$ cat src/rtl/billiard_pkg.sv
// billiard_pkg: shared types, widths and saturating score arithmetic for the shot/turn controller
package billiard_pkg;

    typedef enum logic [2:0] {
        TS_IDLE    = 3'd0,
        TS_AIM     = 3'd1,
        TS_ROLLING = 3'd2,
        TS_RESOLVE = 3'd3,
        TS_OVER    = 3'd4
    } turn_state_t;

    localparam int NUM_BALLS_DEFAULT = 16;
    localparam int VELOCITY_W        = 11;
    localparam int SCORE_W           = 5;
    localparam int SCORE_MAX         = (1 << SCORE_W) - 1;

    function automatic logic [SCORE_W-1:0] sat_add(input logic [SCORE_W-1:0] a, input int b);
        int s;
        s = int'(a) + b;
        return (s > SCORE_MAX) ? SCORE_W'(SCORE_MAX) : s[SCORE_W-1:0];
    endfunction

endpackage

$ cat src/rtl/shot_turn_controller_if.sv
// shot_turn_controller_if: aiming, physics and HUD signals of the shot/turn controller
interface shot_turn_controller_if
    import billiard_pkg::*;
#(
    parameter int NUM_BALLS = NUM_BALLS_DEFAULT
);
    logic                         startOfFrame;
    logic                         startGame;
    logic                         velocityWriteEnable;
    logic signed [VELOCITY_W-1:0] newVelocityX;
    logic signed [VELOCITY_W-1:0] newVelocityY;
    logic [NUM_BALLS-1:0]         ballMoving;
    logic [NUM_BALLS-1:0]         ballPocketed;
    logic                         drawLine;
    logic                         shotFired;
    logic                         respotCue;
    logic                         currentPlayer;
    logic [SCORE_W-1:0]           scoreA;
    logic [SCORE_W-1:0]           scoreB;
    logic                         gameOver;

    modport master (
        output startOfFrame, startGame, velocityWriteEnable, newVelocityX, newVelocityY,
               ballMoving, ballPocketed,
        input  drawLine, shotFired, respotCue, currentPlayer, scoreA, scoreB, gameOver
    );

    modport slave (
        input  startOfFrame, startGame, velocityWriteEnable, newVelocityX, newVelocityY,
               ballMoving, ballPocketed,
        output drawLine, shotFired, respotCue, currentPlayer, scoreA, scoreB, gameOver
    );
endinterface

$ cat src/rtl/shot_turn_controller_settle_detector.sv
// settle_detector: counts consecutive motion-free frames while enabled; done at FRAMES
module settle_detector #(
    parameter int FRAMES = 8
) (
    input  logic clk,
    input  logic resetN,
    input  logic en,
    input  logic frame,
    input  logic moving,
    output logic done
);
    localparam int W = $clog2(FRAMES + 1);

    logic [W-1:0] cnt;

    assign done = (cnt == W'(FRAMES));

    // any motion or leaving the enabled phase restarts the still-frame run
    always_ff @(posedge clk or negedge resetN) begin
        if (!resetN)
            cnt <= '0;
        else
            cnt <= (!en || moving) ? '0 : (frame && !done) ? cnt + W'(1) : cnt;
    end
endmodule

$ cat src/rtl/shot_turn_controller.sv
// shot_turn_controller: aim/roll/score/turn sequencer for one billiard shot; SHOT_TIMEOUT_EN adds an aim forfeit timer
module shot_turn_controller
    import billiard_pkg::*;
#(
    parameter int NUM_BALLS     = NUM_BALLS_DEFAULT,
    parameter int SETTLE_FRAMES = 8,
    parameter int AIM_TIMEOUT   = 600
) (
    input logic                    clk,
    input logic                    resetN,
    shot_turn_controller_if.slave  bus
);
    localparam logic [2:0] S_IDLE    = TS_IDLE;
    localparam logic [2:0] S_AIM     = TS_AIM;
    localparam logic [2:0] S_ROLLING = TS_ROLLING;
    localparam logic [2:0] S_RESOLVE = TS_RESOLVE;
    localparam logic [2:0] S_OVER    = TS_OVER;

    logic [2:0]         state;
    logic [SCORE_W-1:0] pot_cnt;
    logic               cue_foul;
    logic               player;
    logic [SCORE_W-1:0] score_a;
    logic [SCORE_W-1:0] score_b;
    logic               shot;
    logic               respot;
    logic               settled;
    logic               valid_fire;
    logic               aim_expired;
    logic [SCORE_W-1:0] new_a;
    logic [SCORE_W-1:0] new_b;
    logic               pass_turn;
    logic               all_potted;

    assign valid_fire = bus.velocityWriteEnable && (bus.newVelocityX != '0 || bus.newVelocityY != '0);
    assign new_a      = player ? score_a : sat_add(score_a, int'(pot_cnt));
    assign new_b      = player ? sat_add(score_b, int'(pot_cnt)) : score_b;
    assign pass_turn  = (pot_cnt == '0) || cue_foul;
    assign all_potted = (int'(new_a) + int'(new_b)) >= NUM_BALLS - 1;

    settle_detector #(.FRAMES(SETTLE_FRAMES)) u_settle (
        .clk    (clk),
        .resetN (resetN),
        .en     (state == S_ROLLING),
        .frame  (bus.startOfFrame),
        .moving (|bus.ballMoving),
        .done   (settled)
    );

`ifdef SHOT_TIMEOUT_EN
    localparam int AW = $clog2(AIM_TIMEOUT + 1);

    logic [AW-1:0] aim_cnt;

    assign aim_expired = (state == S_AIM) && !valid_fire && bus.startOfFrame && aim_cnt == AW'(AIM_TIMEOUT - 1);

    // aim frame timer restarts whenever AIM is entered, a shot is taken or the turn is forfeited
    always_ff @(posedge clk or negedge resetN) begin
        if (!resetN)
            aim_cnt <= '0;
        else
            aim_cnt <= (state != S_AIM || valid_fire || aim_expired) ? '0 : aim_cnt + AW'(bus.startOfFrame);
    end
`else
    assign aim_expired = 1'b0;
`endif

    // game-flow sequencing, pocket accounting and score/turn resolution
    always_ff @(posedge clk or negedge resetN) begin
        if (!resetN) begin
            state    <= S_IDLE;
            pot_cnt  <= '0;
            cue_foul <= 1'b0;
            player   <= 1'b0;
            score_a  <= '0;
            score_b  <= '0;
            shot     <= 1'b0;
            respot   <= 1'b0;
        end else begin
            shot   <= 1'b0;
            respot <= 1'b0;
            case (state)
                S_IDLE, S_OVER: if (bus.startGame) begin
                    state   <= S_AIM;
                    score_a <= '0;
                    score_b <= '0;
                    player  <= 1'b0;
                end
                S_AIM: if (valid_fire) begin
                    shot  <= 1'b1;
                    state <= S_ROLLING;
                end else if (aim_expired) begin
                    player <= ~player;
                end
                S_ROLLING: begin
                    pot_cnt  <= sat_add(pot_cnt, $countones(bus.ballPocketed[NUM_BALLS-1:1]));
                    cue_foul <= cue_foul | bus.ballPocketed[0];
                    if (settled)
                        state <= S_RESOLVE;
                end
                S_RESOLVE: begin
                    score_a  <= new_a;
                    score_b  <= new_b;
                    player   <= player ^ pass_turn;
                    respot   <= cue_foul;
                    pot_cnt  <= '0;
                    cue_foul <= 1'b0;
                    state    <= all_potted ? S_OVER : S_AIM;
                end
                default: state <= S_IDLE;
            endcase
        end
    end

    assign bus.drawLine      = (state == S_AIM);
    assign bus.gameOver      = (state == S_OVER);
    assign bus.shotFired     = shot;
    assign bus.respotCue     = respot;
    assign bus.currentPlayer = player;
    assign bus.scoreA        = score_a;
    assign bus.scoreB        = score_b;
endmodule

$ cat src/flat_wrapper.sv
// flat-port wrapper written by rule: the top's interface ports become plain ports
module shot_turn_controller_flat import billiard_pkg::*;
#(
    parameter int NUM_BALLS     = NUM_BALLS_DEFAULT,
    parameter int SETTLE_FRAMES = 8,
    parameter int AIM_TIMEOUT   = 600
)
  (clk, resetN, bus_startOfFrame, bus_startGame, bus_velocityWriteEnable, bus_newVelocityX, bus_newVelocityY, bus_ballMoving, bus_ballPocketed, bus_drawLine, bus_shotFired, bus_respotCue, bus_currentPlayer, bus_scoreA, bus_scoreB, bus_gameOver);
  shot_turn_controller_if #(.NUM_BALLS(NUM_BALLS)) bus_i ();
  input logic clk;
  input logic resetN;
  input wire logic [$bits(bus_i.startOfFrame)-1:0] bus_startOfFrame;
  input wire logic [$bits(bus_i.startGame)-1:0] bus_startGame;
  input wire logic [$bits(bus_i.velocityWriteEnable)-1:0] bus_velocityWriteEnable;
  input wire logic [$bits(bus_i.newVelocityX)-1:0] bus_newVelocityX;
  input wire logic [$bits(bus_i.newVelocityY)-1:0] bus_newVelocityY;
  input wire logic [$bits(bus_i.ballMoving)-1:0] bus_ballMoving;
  input wire logic [$bits(bus_i.ballPocketed)-1:0] bus_ballPocketed;
  output wire logic [$bits(bus_i.drawLine)-1:0] bus_drawLine;
  output wire logic [$bits(bus_i.shotFired)-1:0] bus_shotFired;
  output wire logic [$bits(bus_i.respotCue)-1:0] bus_respotCue;
  output wire logic [$bits(bus_i.currentPlayer)-1:0] bus_currentPlayer;
  output wire logic [$bits(bus_i.scoreA)-1:0] bus_scoreA;
  output wire logic [$bits(bus_i.scoreB)-1:0] bus_scoreB;
  output wire logic [$bits(bus_i.gameOver)-1:0] bus_gameOver;
  assign bus_i.startOfFrame = bus_startOfFrame;
  assign bus_i.startGame = bus_startGame;
  assign bus_i.velocityWriteEnable = bus_velocityWriteEnable;
  assign bus_i.newVelocityX = bus_newVelocityX;
  assign bus_i.newVelocityY = bus_newVelocityY;
  assign bus_i.ballMoving = bus_ballMoving;
  assign bus_i.ballPocketed = bus_ballPocketed;
  assign bus_drawLine = bus_i.drawLine;
  assign bus_shotFired = bus_i.shotFired;
  assign bus_respotCue = bus_i.respotCue;
  assign bus_currentPlayer = bus_i.currentPlayer;
  assign bus_scoreA = bus_i.scoreA;
  assign bus_scoreB = bus_i.scoreB;
  assign bus_gameOver = bus_i.gameOver;
  shot_turn_controller #(.NUM_BALLS(NUM_BALLS), .SETTLE_FRAMES(SETTLE_FRAMES), .AIM_TIMEOUT(AIM_TIMEOUT)) u_core (.clk(clk), .resetN(resetN), .bus(bus_i));
endmodule
$ cat config.mk
export PLATFORM = asap7
export DESIGN_NAME = shot_turn_controller_flat
export DESIGN_NICKNAME = d
export VERILOG_FILES = /design/src/rtl/billiard_pkg.sv /design/src/rtl/shot_turn_controller_if.sv /design/src/rtl/shot_turn_controller_settle_detector.sv /design/src/rtl/shot_turn_controller.sv /design/src/flat_wrapper.sv
export SDC_FILE = /design/constraint.sdc
export NUM_CORES = 1
export LEC_CHECK = 0
export ABC_CLOCK_PERIOD_IN_PS = 905
export BUFFER_PORTS_ARGS = -buffer_cell BUFx3_ASAP7_75t_R
export CORE_MARGIN = 1
export CORE_UTILIZATION = 42
export CORNER = TC
export CTS_CLUSTER_SIZE = 12
export DETAILED_ROUTE_END_ITERATION = 10
export PLACE_DENSITY = 0.63
export SYNTH_ARGS = -nofsm -noshare
export SYNTH_HDL_FRONTEND = slang
export SYNTH_SLANG_ARGS = --single-unit
export TNS_END_PERCENT = 100
$ cat constraint.sdc
# times in ps, capacitances in fF
create_clock -name clk -period 905 [get_ports clk]
set_clock_uncertainty 15 [all_clocks]
set_input_delay 226.25 -clock clk [delete_from_list [all_inputs] [get_ports clk]]
set_output_delay 226.25 -clock clk [all_outputs]
set_load 10 [all_outputs]
==> Word-level counts from Yosys, hierarchy flattened <==
Cells that the tools add are included.
{ "classes": {"addsub": 19, "magnitude_cmp": 4, "n_eq_ne": 8, "muxes": 22, "bitwise": 2, "n_reduce_logical": 18} }
{ "op_table": {"columns": ["op", "n"], "rows": [
  ["$add A32 B32 Y32", 6],
  ["$gt A32 B6 Y1 const B", 3],
  ["$add A32 B1 Y32", 1],
  ["$add A6 B32 Y32", 1],
  ["$ge A32 B5 Y1 const B", 1],
  ["$mux W5", 6],
  ["$pmux W5 S2", 3],
  ["$reduce_bool A11 Y1", 2],
  ["$add A5 B5 Y6", 3],
  ["$reduce_or A16 Y1", 1],
  ["$add A1 B1 Y2", 7],
  ["$mux W3", 4],
  ["$pmux W3 S4", 1],
  ["$mux W4", 2],
  ["$eq A3 B2 Y1 const B", 2],
  ["$reduce_bool A2 Y1", 3],
  ["$logic_not A5 Y1", 1],
  ["$add A4 B1 Y4 const B", 1],
  ["$eq A4 B4 Y1 const B", 1],
  ["$mux W1", 4],
  ["$ne A2 B1 Y1 const B", 2],
  ["$pmux W1 S2", 2],
  ["$eq A3 B1 Y1 const B", 1],
  ["$eq A3 B3 Y1 const B", 1],
  ["10 further kinds", 14]
]} }
{ "word_totals": {"reg_bits": 26, "in_bits": 59, "output_inout_bits": 15, "wordCells": 82} }

==> Longest topological paths before layout <==
Gate-level depths: netlist of run 1.
{ "depth": {"depth_word": 8, "depth_mapped": 15, "depth_no_buf": 15} }

==> Cells and area by module <==
A second synthesis of run 1 with hierarchy kept.
{ "unflattened": {"cells_unflattened": 282, "area_unflattened_um2": 35.386} }
{ "by_module_without_submodules": {"columns": ["mod", "n_inst", "cells_each", "area_each_um2", "seq_area_each_um2"], "rows": [
  ["shot_turn_controller", 1, 254, 31.595, 8.340],
  ["settle_detector", 1, 28, 3.791, 1.516]
]} }

==> Worst setup path after synthesis of run 1 <==
OpenSTA, ideal clock, no wires.
{ "synth_timing": {"kind": "in2reg", "start": "input port bus_ballPocketed[6]", "end": "register u_core.pot_cnt[0]", "setup_ps": 8.7, "arrival_time_ps": 710.9, "required_time_ps": 881.3, "slack_ps": 170.5, "stages": 14, "path_buffers": 0, "path_cell_list": "XNOR2x2 -> FAx1 -> INVx1 -> FAx1 -> FAx1 -> FAx1 -> NAND2x1 -> FAx1 -> INVx1 -> AO21x1 -> OAI21x1 -> MAJx2 -> OA211x2 -> AO21x1"} }
{ "synth_between": {"elab_chain_cells": 8} }
{ "synth_lines": {"columns": ["element", "line_no", "text"], "rows": [
  ["start, declared", "flat_wrapper.sv:18", "input wire logic [$bits(bus_i.ballPocketed)-1:0] bus_ballPocketed;"],
  ["$add A1 B1 Y2 (*)", "shot_turn_controller.sv:96", "pot_cnt <= sat_add(pot_cnt, $countones(bus.ballPocketed[NUM_BALLS-1:1]));"],
  ["$add A32 B32 Y32 (*) (3 in series)", "shot_turn_controller.sv:96", null],
  ["$add A6 B32 Y32 (*)", "billiard_pkg.sv:19", "s = int'(a) + b;"],
  ["$gt A32 B6 Y1", "billiard_pkg.sv:20", "return (s > SCORE_MAX) ? SCORE_W'(SCORE_MAX) : s[SCORE_W-1:0];"],
  ["$mux W5 (*)", "billiard_pkg.sv:20", null],
  ["$pmux W5 S2 (*)", "shot_turn_controller.sv:82", "case (state)"],
  ["end signal, assigned", "shot_turn_controller.sv:96", null],
  ["end, declared", "shot_turn_controller.sv:20", "logic [SCORE_W-1:0] pot_cnt;"]
]} }
Mark *: on every way between the ends. The rest lies on a longest branch, timed or not.
A chain may end at the register's enable or synchronous reset.

==> Final worst setup path of run 1 <==
{ "layout_timing": {"start": "input port bus_ballPocketed[6]", "end": "register u_core.pot_cnt[2]"} }
Same word-level chain as after synthesis.

==> impl_metrics.ini, run 1 <==
[placed_design]
place_hpwl_um = 553
portBuffers = 73
gp_congestion = 0.535
dp_worst_setup_slack_ps = 126

[timing]
slew-limit-headroom = 0.462
setup_viol = 0
hold_violations = 0
fin_setup_tns_ps = 0
fmax_mhz = 1400
final_max_slew_viol_count = 0
holdWs_ps = 46.3
period_needed_ps = 714
worst-slew-pin-transition_ps = 172
rsz0062_at_grt = false
finalCritPeriodShare = 0.788
layout_setup_ws_ps = 191

[global_routing]
grt_max_degree = 27
overflow = 0
grt_pass1_vias = 2625
grt_pass1_wl_mm = 1.09
globalRouteTotalUtil = 0.0688

[detailed_routing]
vias = 2534
drt_first_iter_violations = 62
drc = 0
drt_pass1_iterations = 3
routed_via_density = 6.23
ant_nets = 0
finalWirelength_um = 633
wire_per_inst_um = 1.56

[yosys]
synth.avg_cell_area_sq_um = 0.132
seq_area_frac_synth = 0.298
yosysUniqueCellTypes = 35
ys_async_sr_fraction = 1.00
synthFlopType = DFFASRHQNx1
synthCells = 251
ys_ff_latch = 26
synth_area_sq_um = 33.1
synth_area_leader_cell = DFFASRHQNx1
synth_area_leaders = DFFASRHQNx1 30%, FAx1 9.9%, INVx1 5.7%
post-synth-top-area-fraction = 0.298
yosysWarningCount = 1

[setup_path]
cp_max_fo = 4
rr_startpoint = u_core.pot_cnt[0]
worstPathArrival_ps = 750
path_class = in2reg
r2r_cells = 11
crit_required_ps = 941
reg2reg_to = u_core.state[0]
end_kind = register
worstSetupStartpointType = input pin
r2r_slack_ps = 438

[layout]
drive_gt1_frac = 0.411
area_delta_synth_final_pct = 26.6
antenna_cells = 0
fin_nets = 419

[hold_path]
holdPathStages = 1
min_to = u_core.bus.scoreB[4]
worstHoldStart = u_core.bus.scoreB[4]
hp-class = reg2reg

[clock_network]
hold_buffers = 0
cts_sinks = 26
cts_root_buf = BUFx2
clock_latency_ps = 52
clk_path_buf_depth = 2
numCtsBuffers = 3
cts_tree = built
cts.repair.resized = 0
h-tree-depth = 1
clk_pin_slew_ps = 47
post-cts-setup-buffers = 0

[flow_run]
drv_cap = 0

[floorplan]
core-area_sq_um = 76.0
dieArea_sq_um = 118
row_count = 32
die_h_um = 10.9
die_width_um = 10.9
pin_count = 74
start_util = 0.435

[power]
ir_drop_uv = 1630
power_density_nw_per_um2 = 6700
leakage_nw = 30.8

[run_status]
outcome = complete, no violations
==> layout make-up <==
cell class | count | area (sq um)
Clock buffer | 3 | 0.219
Clock inverter | 1 | 0.0729
Fill cell | 462 | 34.2
Inverter | 44 | 1.94
Multi-Input combinational cell | 170 | 20.4
Sequential cell | 26 | 9.86
Tap cell | 64 | 1.87
Tie cell | 26 | 1.14
Timing Repair Buffer | 73 | 6.39
==> cells in the mapped netlist, types with 2 or more instances <==
cell	n
OA211x2	9
MAJx2	6
NOR2x1	6
XNOR2x2	8
NAND2x1	11
BUFx2	7
OAI22x1	9
AO21x1	15
FAx1	16
AO22x1	4
OR5x1	2
AND3x1	10
OA22x2	3
OA21x2	4
OR3x1	12
AND2x2	16
BUFx3	2
DFFASRHQNx1	26
INVx1	43
OR4x1	11
OAI21x1	4
AOI21x1	2
AO221x2	2
OR2x2	5
XOR2x2	8
==> stage by stage <==
step            util  power, W  cells  instance area [sq um]
6_report       0.550  0.000280    407                   41.9
5_1_grt        0.550  0.000292    407                   41.9
4_1_cts        0.550  0.000281    407                   41.9
3_5_place_dp   0.547  0.000267    403                   41.6
3_3_place_gp   0.547  0.000265    403                   41.6
2_1_floorplan      -  0.000241    276                   34.1
==> report_power, final <==
part	switching [W]	leakage (nW)	internal [W]
sequential	0.0000256	3.93	0.0000430
combinational	0.000106	26.6	0.0000905
clock	0.0000110	0.281	0.00000395
total	0.000143	30.8	0.000137
==> cells in the final DEF (no fill, tap or decap), drive strengths merged, types with 4 or more instances in the layout <==
cell type,synthesis,layout
BUF,10,76
INV,44,45
DFFASRHQN,26,26
TIEHI,1,26
AND2,16,16
FA,16,16
AO21,15,15
OR3,12,12
NAND2,11,11
OR4,11,11
AND3,10,10
OA211,9,9
OAI22,9,9
XNOR2,9,9
XOR2,8,8
NOR2,6,6
MAJ,6,6
OR2,5,5
AO22,5,5
OA21,4,4
OAI21,4,4
==> registers in the layout, summed over array words and instances, names as in the netlist <==
register                  count
u_core.bus.scoreA             5
u_core.bus.scoreB             5
u_core.pot_cnt                5
u_core.u_settle.cnt           4
u_core.state                  3
u_core.bus.currentPlayer      1
u_core.bus.respotCue          1
u_core.bus.shotFired          1
u_core.cue_foul               1
==> worst max-delay path, stage by stage <==
cell	delay (ps)
BUFx3	14
XNOR2x2	37
FAx1	53
INVx1	19
FAx1	69
FAx1	52
FAx1	81
NAND2x1	29
FAx1	22
INVx1	22
AO21x1	23
OAI21x1	14
MAJx2	33
OA211x2	32
AO21x1	23
==> cells by family (layout without fill, tap and decap cells) <==
| group | count (synthesis) | count (layout) | share of synthesized area |
|---|---|---|---|
| buffers and inverters | 54 | 121 | 0.0838 |
| other | 1 | 26 | 0.00132 |
| AO/OA/AOI/OAI | 56 | 56 | 0.203 |
| flip-flops | 26 | 26 | 0.298 |
| XOR/XNOR | 17 | 17 | 0.0829 |
| adder cells (fa/ha/maj) | 22 | 22 | 0.123 |
| AND/OR/NAND/NOR | 75 | 75 | 0.208 |
==> metal layers <==
metal,GRT usage,up-vias,routed length (um)
M3,0.137,129,304
M6,0,0,0
M4,0.0157,59,40
M5,0.0486,0,72
M2,0.137,1370,216
M1,-,976,-
M7,0,-,0
==> worst max-delay path by stage <==
stage	from	endpoint	slack [ps]	depth (start not counted)
2_1_floorplan	bus_ballPocketed[6]	u_core.pot_cnt[0]	170	14
3_3_place_gp	bus_ballPocketed[6]	u_core.pot_cnt[3]	138	15
3_5_place_dp	bus_ballPocketed[6]	u_core.pot_cnt[0]	126	15
4_1_cts	bus_ballPocketed[6]	u_core.pot_cnt[2]	188	15
5_1_grt	bus_ballPocketed[6]	u_core.pot_cnt[2]	162	15
6_report	bus_ballPocketed[6]	u_core.pot_cnt[2]	191	15
Note: power is estimated with default switching activity, not from simulation.
==> run 2, diff against run 1 <==
--- a/config.mk
+++ b/config.mk
@@ -5,7 +5,7 @@
 export SDC_FILE = /design/constraint.sdc
 export NUM_CORES = 1
 export LEC_CHECK = 0
-export ABC_CLOCK_PERIOD_IN_PS = 905
+export ABC_CLOCK_PERIOD_IN_PS = 710
 export BUFFER_PORTS_ARGS = -buffer_cell BUFx3_ASAP7_75t_R
 export CORE_MARGIN = 1
 export CORE_UTILIZATION = 42
==> constraint.sdc (replaced) <==
# times in ps, capacitances in fF
create_clock -name clk -period 710 [get_ports clk]
set_clock_uncertainty 15 [all_clocks]
set_input_delay 177.5 -clock clk [delete_from_list [all_inputs] [get_ports clk]]
set_output_delay 177.5 -clock clk [all_outputs]
set_load 10 [all_outputs]
==> run 2 against run 1 <==
Compared with the run above:
- critical path depth is the same
- power grew 30%
- global-route usage barely moved
- combinational power up 30%
- hold slack got worse by 0.49 ps
- clock-buffer cell count is the same
- routed wire length down 0.79%
==> impl_metrics.ini, run 2 (synthesis gave the netlist of run 1 again) <==
[power]
ir_drop_uv = 2150
power_density_nw_per_um2 = 8660
leakage_nw = 31.0

[clock_network]
hold_buffers = 0
cts_tree = built
h-tree-depth = 1
clk_pin_slew_ps = 49
clk_path_buf_depth = 2
cts_sinks = 26
clock_latency_ps = 53
cts_root_buf = BUFx2
numCtsBuffers = 3
post-cts-setup-buffers = 0
cts.repair.resized = 0

[timing]
layout_setup_ws_ps = 54.3
final_max_slew_viol_count = 0
worst-slew-pin-transition_ps = 174
setup_viol = 0
hold_violations = 0
slew-limit-headroom = 0.455
period_needed_ps = 656
fmax_mhz = 1530
rsz0062_at_grt = false
fin_setup_tns_ps = 0
finalCritPeriodShare = 0.923

[setup_path]
worstPathArrival_ps = 675
critPathMostFrequentCell = FAx1
r2r_slack_ps = 245
path_cells = BUFx3 -> XNOR2x2 -> FAx1 -> INVx1 -> FAx1 -> FAx1 -> FAx1 -> NAND2x1 -> FAx1 -> INVx1 -> AO21x1 -> OAI21x1 -> MAJx2 -> OA211x2 -> AO21x1
slowest_stage = FAx1
cp_top_family = adder cells
slowest_delay_ps = 83
worst-path-buf-inv = 3
cp_max_fo = 4
crit_required_ps = 730
worstSetupStartpointType = input pin
path_class = in2reg
end_kind = register

[global_routing]
globalRouteTotalUtil = 0.0684
grt_max_degree = 27
grt_pass1_wl_mm = 1.09
overflow = 0
grt_pass1_vias = 2626

[layout]
final_cell_mix = 75 x BUFx3, 43 x INVx1, 26 x DFFASRHQNx1, 26 x TIEHIx1
fin_nets = 421
drive_gt1_frac = 0.414
antenna_cells = 0
area_delta_synth_final_pct = 27.2
final_area_sq_um = 42.0
fillers = 455
final_common_cell = BUFx3

[detailed_routing]
drc = 0
routed_via_density = 6.13
drt_pass1_iterations = 2
vias = 2508
finalWirelength_um = 628
drt_first_iter_violations = 72
wire_per_inst_um = 1.54
ant_nets = 0

[floorplan]
die_h_um = 10.9
pin_count = 74
die_width_um = 10.9
core-area_sq_um = 76.0
start_util = 0.435
dieArea_sq_um = 118
row_count = 32

[placed_design]
dp_worst_setup_slack_ps = -6.45
place_area_sq_um = 41.7
place_hpwl_um = 552
gp_congestion = 0.538
portBuffers = 73

[run_status]
outcome = complete, no violations

[flow_run]
drv_cap = 0

[hold_path]
hp-class = reg2reg
[run 2: cell types whose count changed in the layout (fill, tap and decap cells not counted)]
cell and change:
BUFx3 +2
[run 2: power by group]
group,internal [W],switching (W),leakage [nW]
clock network,0.00000503,0.0000139,0.281
logic,0.000121,0.000136,26.8
registers,0.0000548,0.0000328,3.93
[run 2: stage by stage]
| step | std cells | hold slack (ps) | util | power, W |
|---|---|---|---|---|
| final | 409 | 45.9 | 0.553 | 0.000364 |
| after global routing | 409 | 48.6 | 0.553 | 0.000379 |
| after CTS | 409 | 46.4 | 0.553 | 0.000365 |
| after detailed placement | 405 | 49.0 | 0.549 | 0.000347 |
| after global placement | 405 | 48.5 | 0.549 | 0.000345 |
| after floorplan | 276 | 44.7 | - | 0.000307 |
[run 2: final cells by class]
| type | instances | area [sq um] | area share |
|---|---|---|---|
| tie | 26 | 1.14 | 0.0271 |
| tap | 64 | 1.87 | 0.0444 |
| sequential | 26 | 9.86 | 0.234 |
| timing repair buffer | 75 | 6.56 | 0.156 |
| multi-input combinational | 170 | 20.4 | 0.485 |
| inverter | 44 | 1.94 | 0.0461 |
| clock inverter | 1 | 0.0729 | 0.00173 |
| clock buffer | 3 | 0.219 | 0.00520 |
[run 2: final timing paths]
check | cells after the start | end | startpoint
setup / recovery | 15 | u_core.pot_cnt[1] | bus_ballPocketed[6]
hold / removal | 1 | u_core.bus.scoreB[4] | u_core.bus.scoreB[4]
setup reg to reg | 11 | u_core.state[0] | u_core.pot_cnt[0]
hold reg to reg | 1 | u_core.bus.scoreB[4] | u_core.bus.scoreB[4]
max in group asynchronous | 1 | u_core.bus.scoreA[2] | resetN
min in group asynchronous | 1 | u_core.u_settle.cnt[3] | resetN
[run 2: layer usage]
metal	up-vias	track usage	share of wire	routed length [um]
M7	-	0	0	0
M6	0	0	0	0
M5	0	0.0479	0.11	72
M4	57	0.0171	0.056	35
M3	122	0.134	0.48	299
M2	1351	0.138	0.35	220
M1	978	-	-	-
==> run 3, diff against run 2 <==
--- a/config.mk
+++ b/config.mk
@@ -5,7 +5,7 @@
 export SDC_FILE = /design/constraint.sdc
 export NUM_CORES = 1
 export LEC_CHECK = 0
-export ABC_CLOCK_PERIOD_IN_PS = 710
+export ABC_CLOCK_PERIOD_IN_PS = 610
 export BUFFER_PORTS_ARGS = -buffer_cell BUFx3_ASAP7_75t_R
 export CORE_MARGIN = 1
 export CORE_UTILIZATION = 42
==> constraint.sdc (replaced) <==
# times in ps, capacitances in fF
create_clock -name clk -period 610 [get_ports clk]
set_clock_uncertainty 15 [all_clocks]
set_input_delay 152.5 -clock clk [delete_from_list [all_inputs] [get_ports clk]]
set_output_delay 152.5 -clock clk [all_outputs]
set_load 10 [all_outputs]
==> run 3 against run 2 <==
Compared with the run above:
- critical path depth did not move
- sequential power rose by 18%
- first-iteration DRC count fell by 38%
- design area rose by 4.6%
- die area did not move
- hold slack improved by 2.0 ps
- final cell count rose by 2.4%
- non-clock buffer count rose by 10
- clock power rose by 37%
- clock-buffer cell count rose by 1
- global-route usage rose by 0.32 points
- core utilization rose by 2.5 points
==> impl_metrics.ini, run 3 (synthesis gave the netlist of run 1 again) <==
[run_status]
outcome = complete, no violations

[detailed_routing]
vias = 2630
routed_via_density = 6.28
finalWirelength_um = 665
drc = 0
drt_first_iter_violations = 45
wire_per_inst_um = 1.59
drt_pass1_iterations = 2
ant_nets = 0

[layout]
final_util = 0.578
final_common_cell = BUFx3
area_delta_synth_final_pct = 33.0
final_cell_mix = 76 x BUFx3, 43 x INVx1, 26 x DFFASRHQNx1, 26 x TIEHIx1, 16 x FAx1
final_area_sq_um = 44.0
drive_gt1_frac = 0.434
fin_nets = 431
antenna_cells = 0

[clock_network]
clock_latency_ps = 51
cts_tree = built
clk_path_buf_depth = 2
cts_sinks = 26
numCtsBuffers = 3
cts_root_buf = BUFx2
h-tree-depth = 1
clk_pin_slew_ps = 43

[timing]
rsz0062_at_grt = true
holdWs_ps = 47.9
finalCritPeriodShare = 0.985
slew-limit-headroom = 0.462
period_needed_ps = 601
setup_viol = 0
fmax_mhz = 1660
final_max_slew_viol_count = 0
worst-slew-pin-transition_ps = 172
hold_violations = 0

[setup_path]
path_class = in2reg
worstSetupStartpointType = input pin
slowest_stage = FAx1
end_kind = register
critPathMostFrequentCell = FAx1
cp_max_fo = 4
crit_required_ps = 644
worstPathArrival_ps = 635
slowest_delay_ps = 78
path_cells = BUFx4f -> XOR2x2 -> FAx1 -> FAx1 -> FAx1 -> FAx1 -> BUFx3 -> NAND2x2 -> FAx1 -> INVx1 -> AO21x1 -> OAI21x1 -> MAJx2 -> OA211x2 -> AO21x1

[power]
p_sw_frac = 0.490
p_int_w = 0.000225
p_clk_frac = 0.058
ir_drop_uv = 2660
pwr-share-comb = 0.709
leakage_nw = 33.8
p_sw_w = 0.000216
seqPwrFrac = 0.233
power_density_nw_per_um2 = 10000

[global_routing]
grt_pass1_wl_mm = 1.15
use_m2 = 0.146
overflow = 0
grt.busiest_layer = M2
grt_max_degree = 27
grt_pass1_vias = 2651
globalRouteTotalUtil = 0.0716
m3_usage = 0.144
use_m4 = 0.0194

[placed_design]
portBuffers = 73
gp_congestion = 0.516
place_hpwl_um = 556
place_area_sq_um = 42.4

[floorplan]
start_util = 0.435
die_width_um = 10.9
dieArea_sq_um = 118
core-area_sq_um = 76.0
die_h_um = 10.9
row_count = 32
pin_count = 74

[hold_path]
hp-class = reg2reg

[flow_run]
drv_cap = 0
[run 3: changes by cell type in the layout (fill, tap and decap cells not counted), sizes merged]
| cell | before | now |
|---|---|---|
| INV | 45 | 44 |
| BUF | 78 | 89 |
[run 3: metal layers]
| layer | up-vias | part of all wire | wire length, um |
|---|---|---|---|
| M1 | 998 | - | - |
| M2 | 1445 | 0.34 | 226 |
| M3 | 137 | 0.49 | 329 |
| M4 | 50 | 0.072 | 48 |
| M5 | 0 | 0.089 | 59 |
| M6 | 0 | 0 | 0 |
| M7 | - | 0 | 0 |
[run 3: cell type report]
type                       count  area (sq um)
clock buffer                   4         0.394
tie                           26          1.14
timing repair buffer          85          8.11
inverter                      44          1.94
tap                           64          1.87
fill                         462          32.1
multi-input combinational    170          20.7
sequential                    26          9.86
[run 3: final timing paths]
kind	depth (start not counted)	slack, ps	from	to
worst max-delay path	15	9	bus_ballPocketed[7]	u_core.pot_cnt[0]
worst min-delay path	1	48	u_core.bus.scoreB[0]	u_core.bus.scoreB[0]
worst max register to register	10	139	u_core.pot_cnt[1]	u_core.state[0]
min in group asynchronous	1	83	resetN	u_core.u_settle.cnt[1]
max in group asynchronous	1	468	resetN	u_core.bus.scoreA[4]
worst min register to register	1	48	u_core.bus.scoreB[0]	u_core.bus.scoreB[0]
[run 3: timing repair]
item,4_1_cts,5_1_grt
resized for setup,0,22
endpoints found under the setup margin,0,5
setup buffers,0,2
hold buffers,0,0
[run 3: stage by stage]
step	TNS [ps]	setup WS, ps	std cells	power (W)
after floorplan	-129	-30.8	276	0.000357
after global placement	-272	-56.9	413	0.000408
after detailed placement	-262	-53.5	413	0.000410
after CTS	0	2.27	417	0.000434
after global routing	-31.5	-7.49	419	0.000460
final	0	8.98	419	0.000441
[run 3: power groups by stage]
stage / logic [W] / clock network, W / registers [W]
2_1_floorplan: 0.000270 / 0 / 0.0000868
3_3_place_gp: 0.000304 / 0 / 0.000104
3_5_place_dp: 0.000305 / 0 / 0.000104
4_1_cts: 0.000306 / 0.0000260 / 0.000103
5_1_grt: 0.000327 / 0.0000274 / 0.000105
6_report: 0.000313 / 0.0000258 / 0.000103
[run 3: worst max-delay path: cells and delay by family]
family	cells	cell delay (ps)
compound gates	4	90
xor+xnor	1	35
fa+ha+maj	6	285
buf+inv	3	59
simple gates	1	11
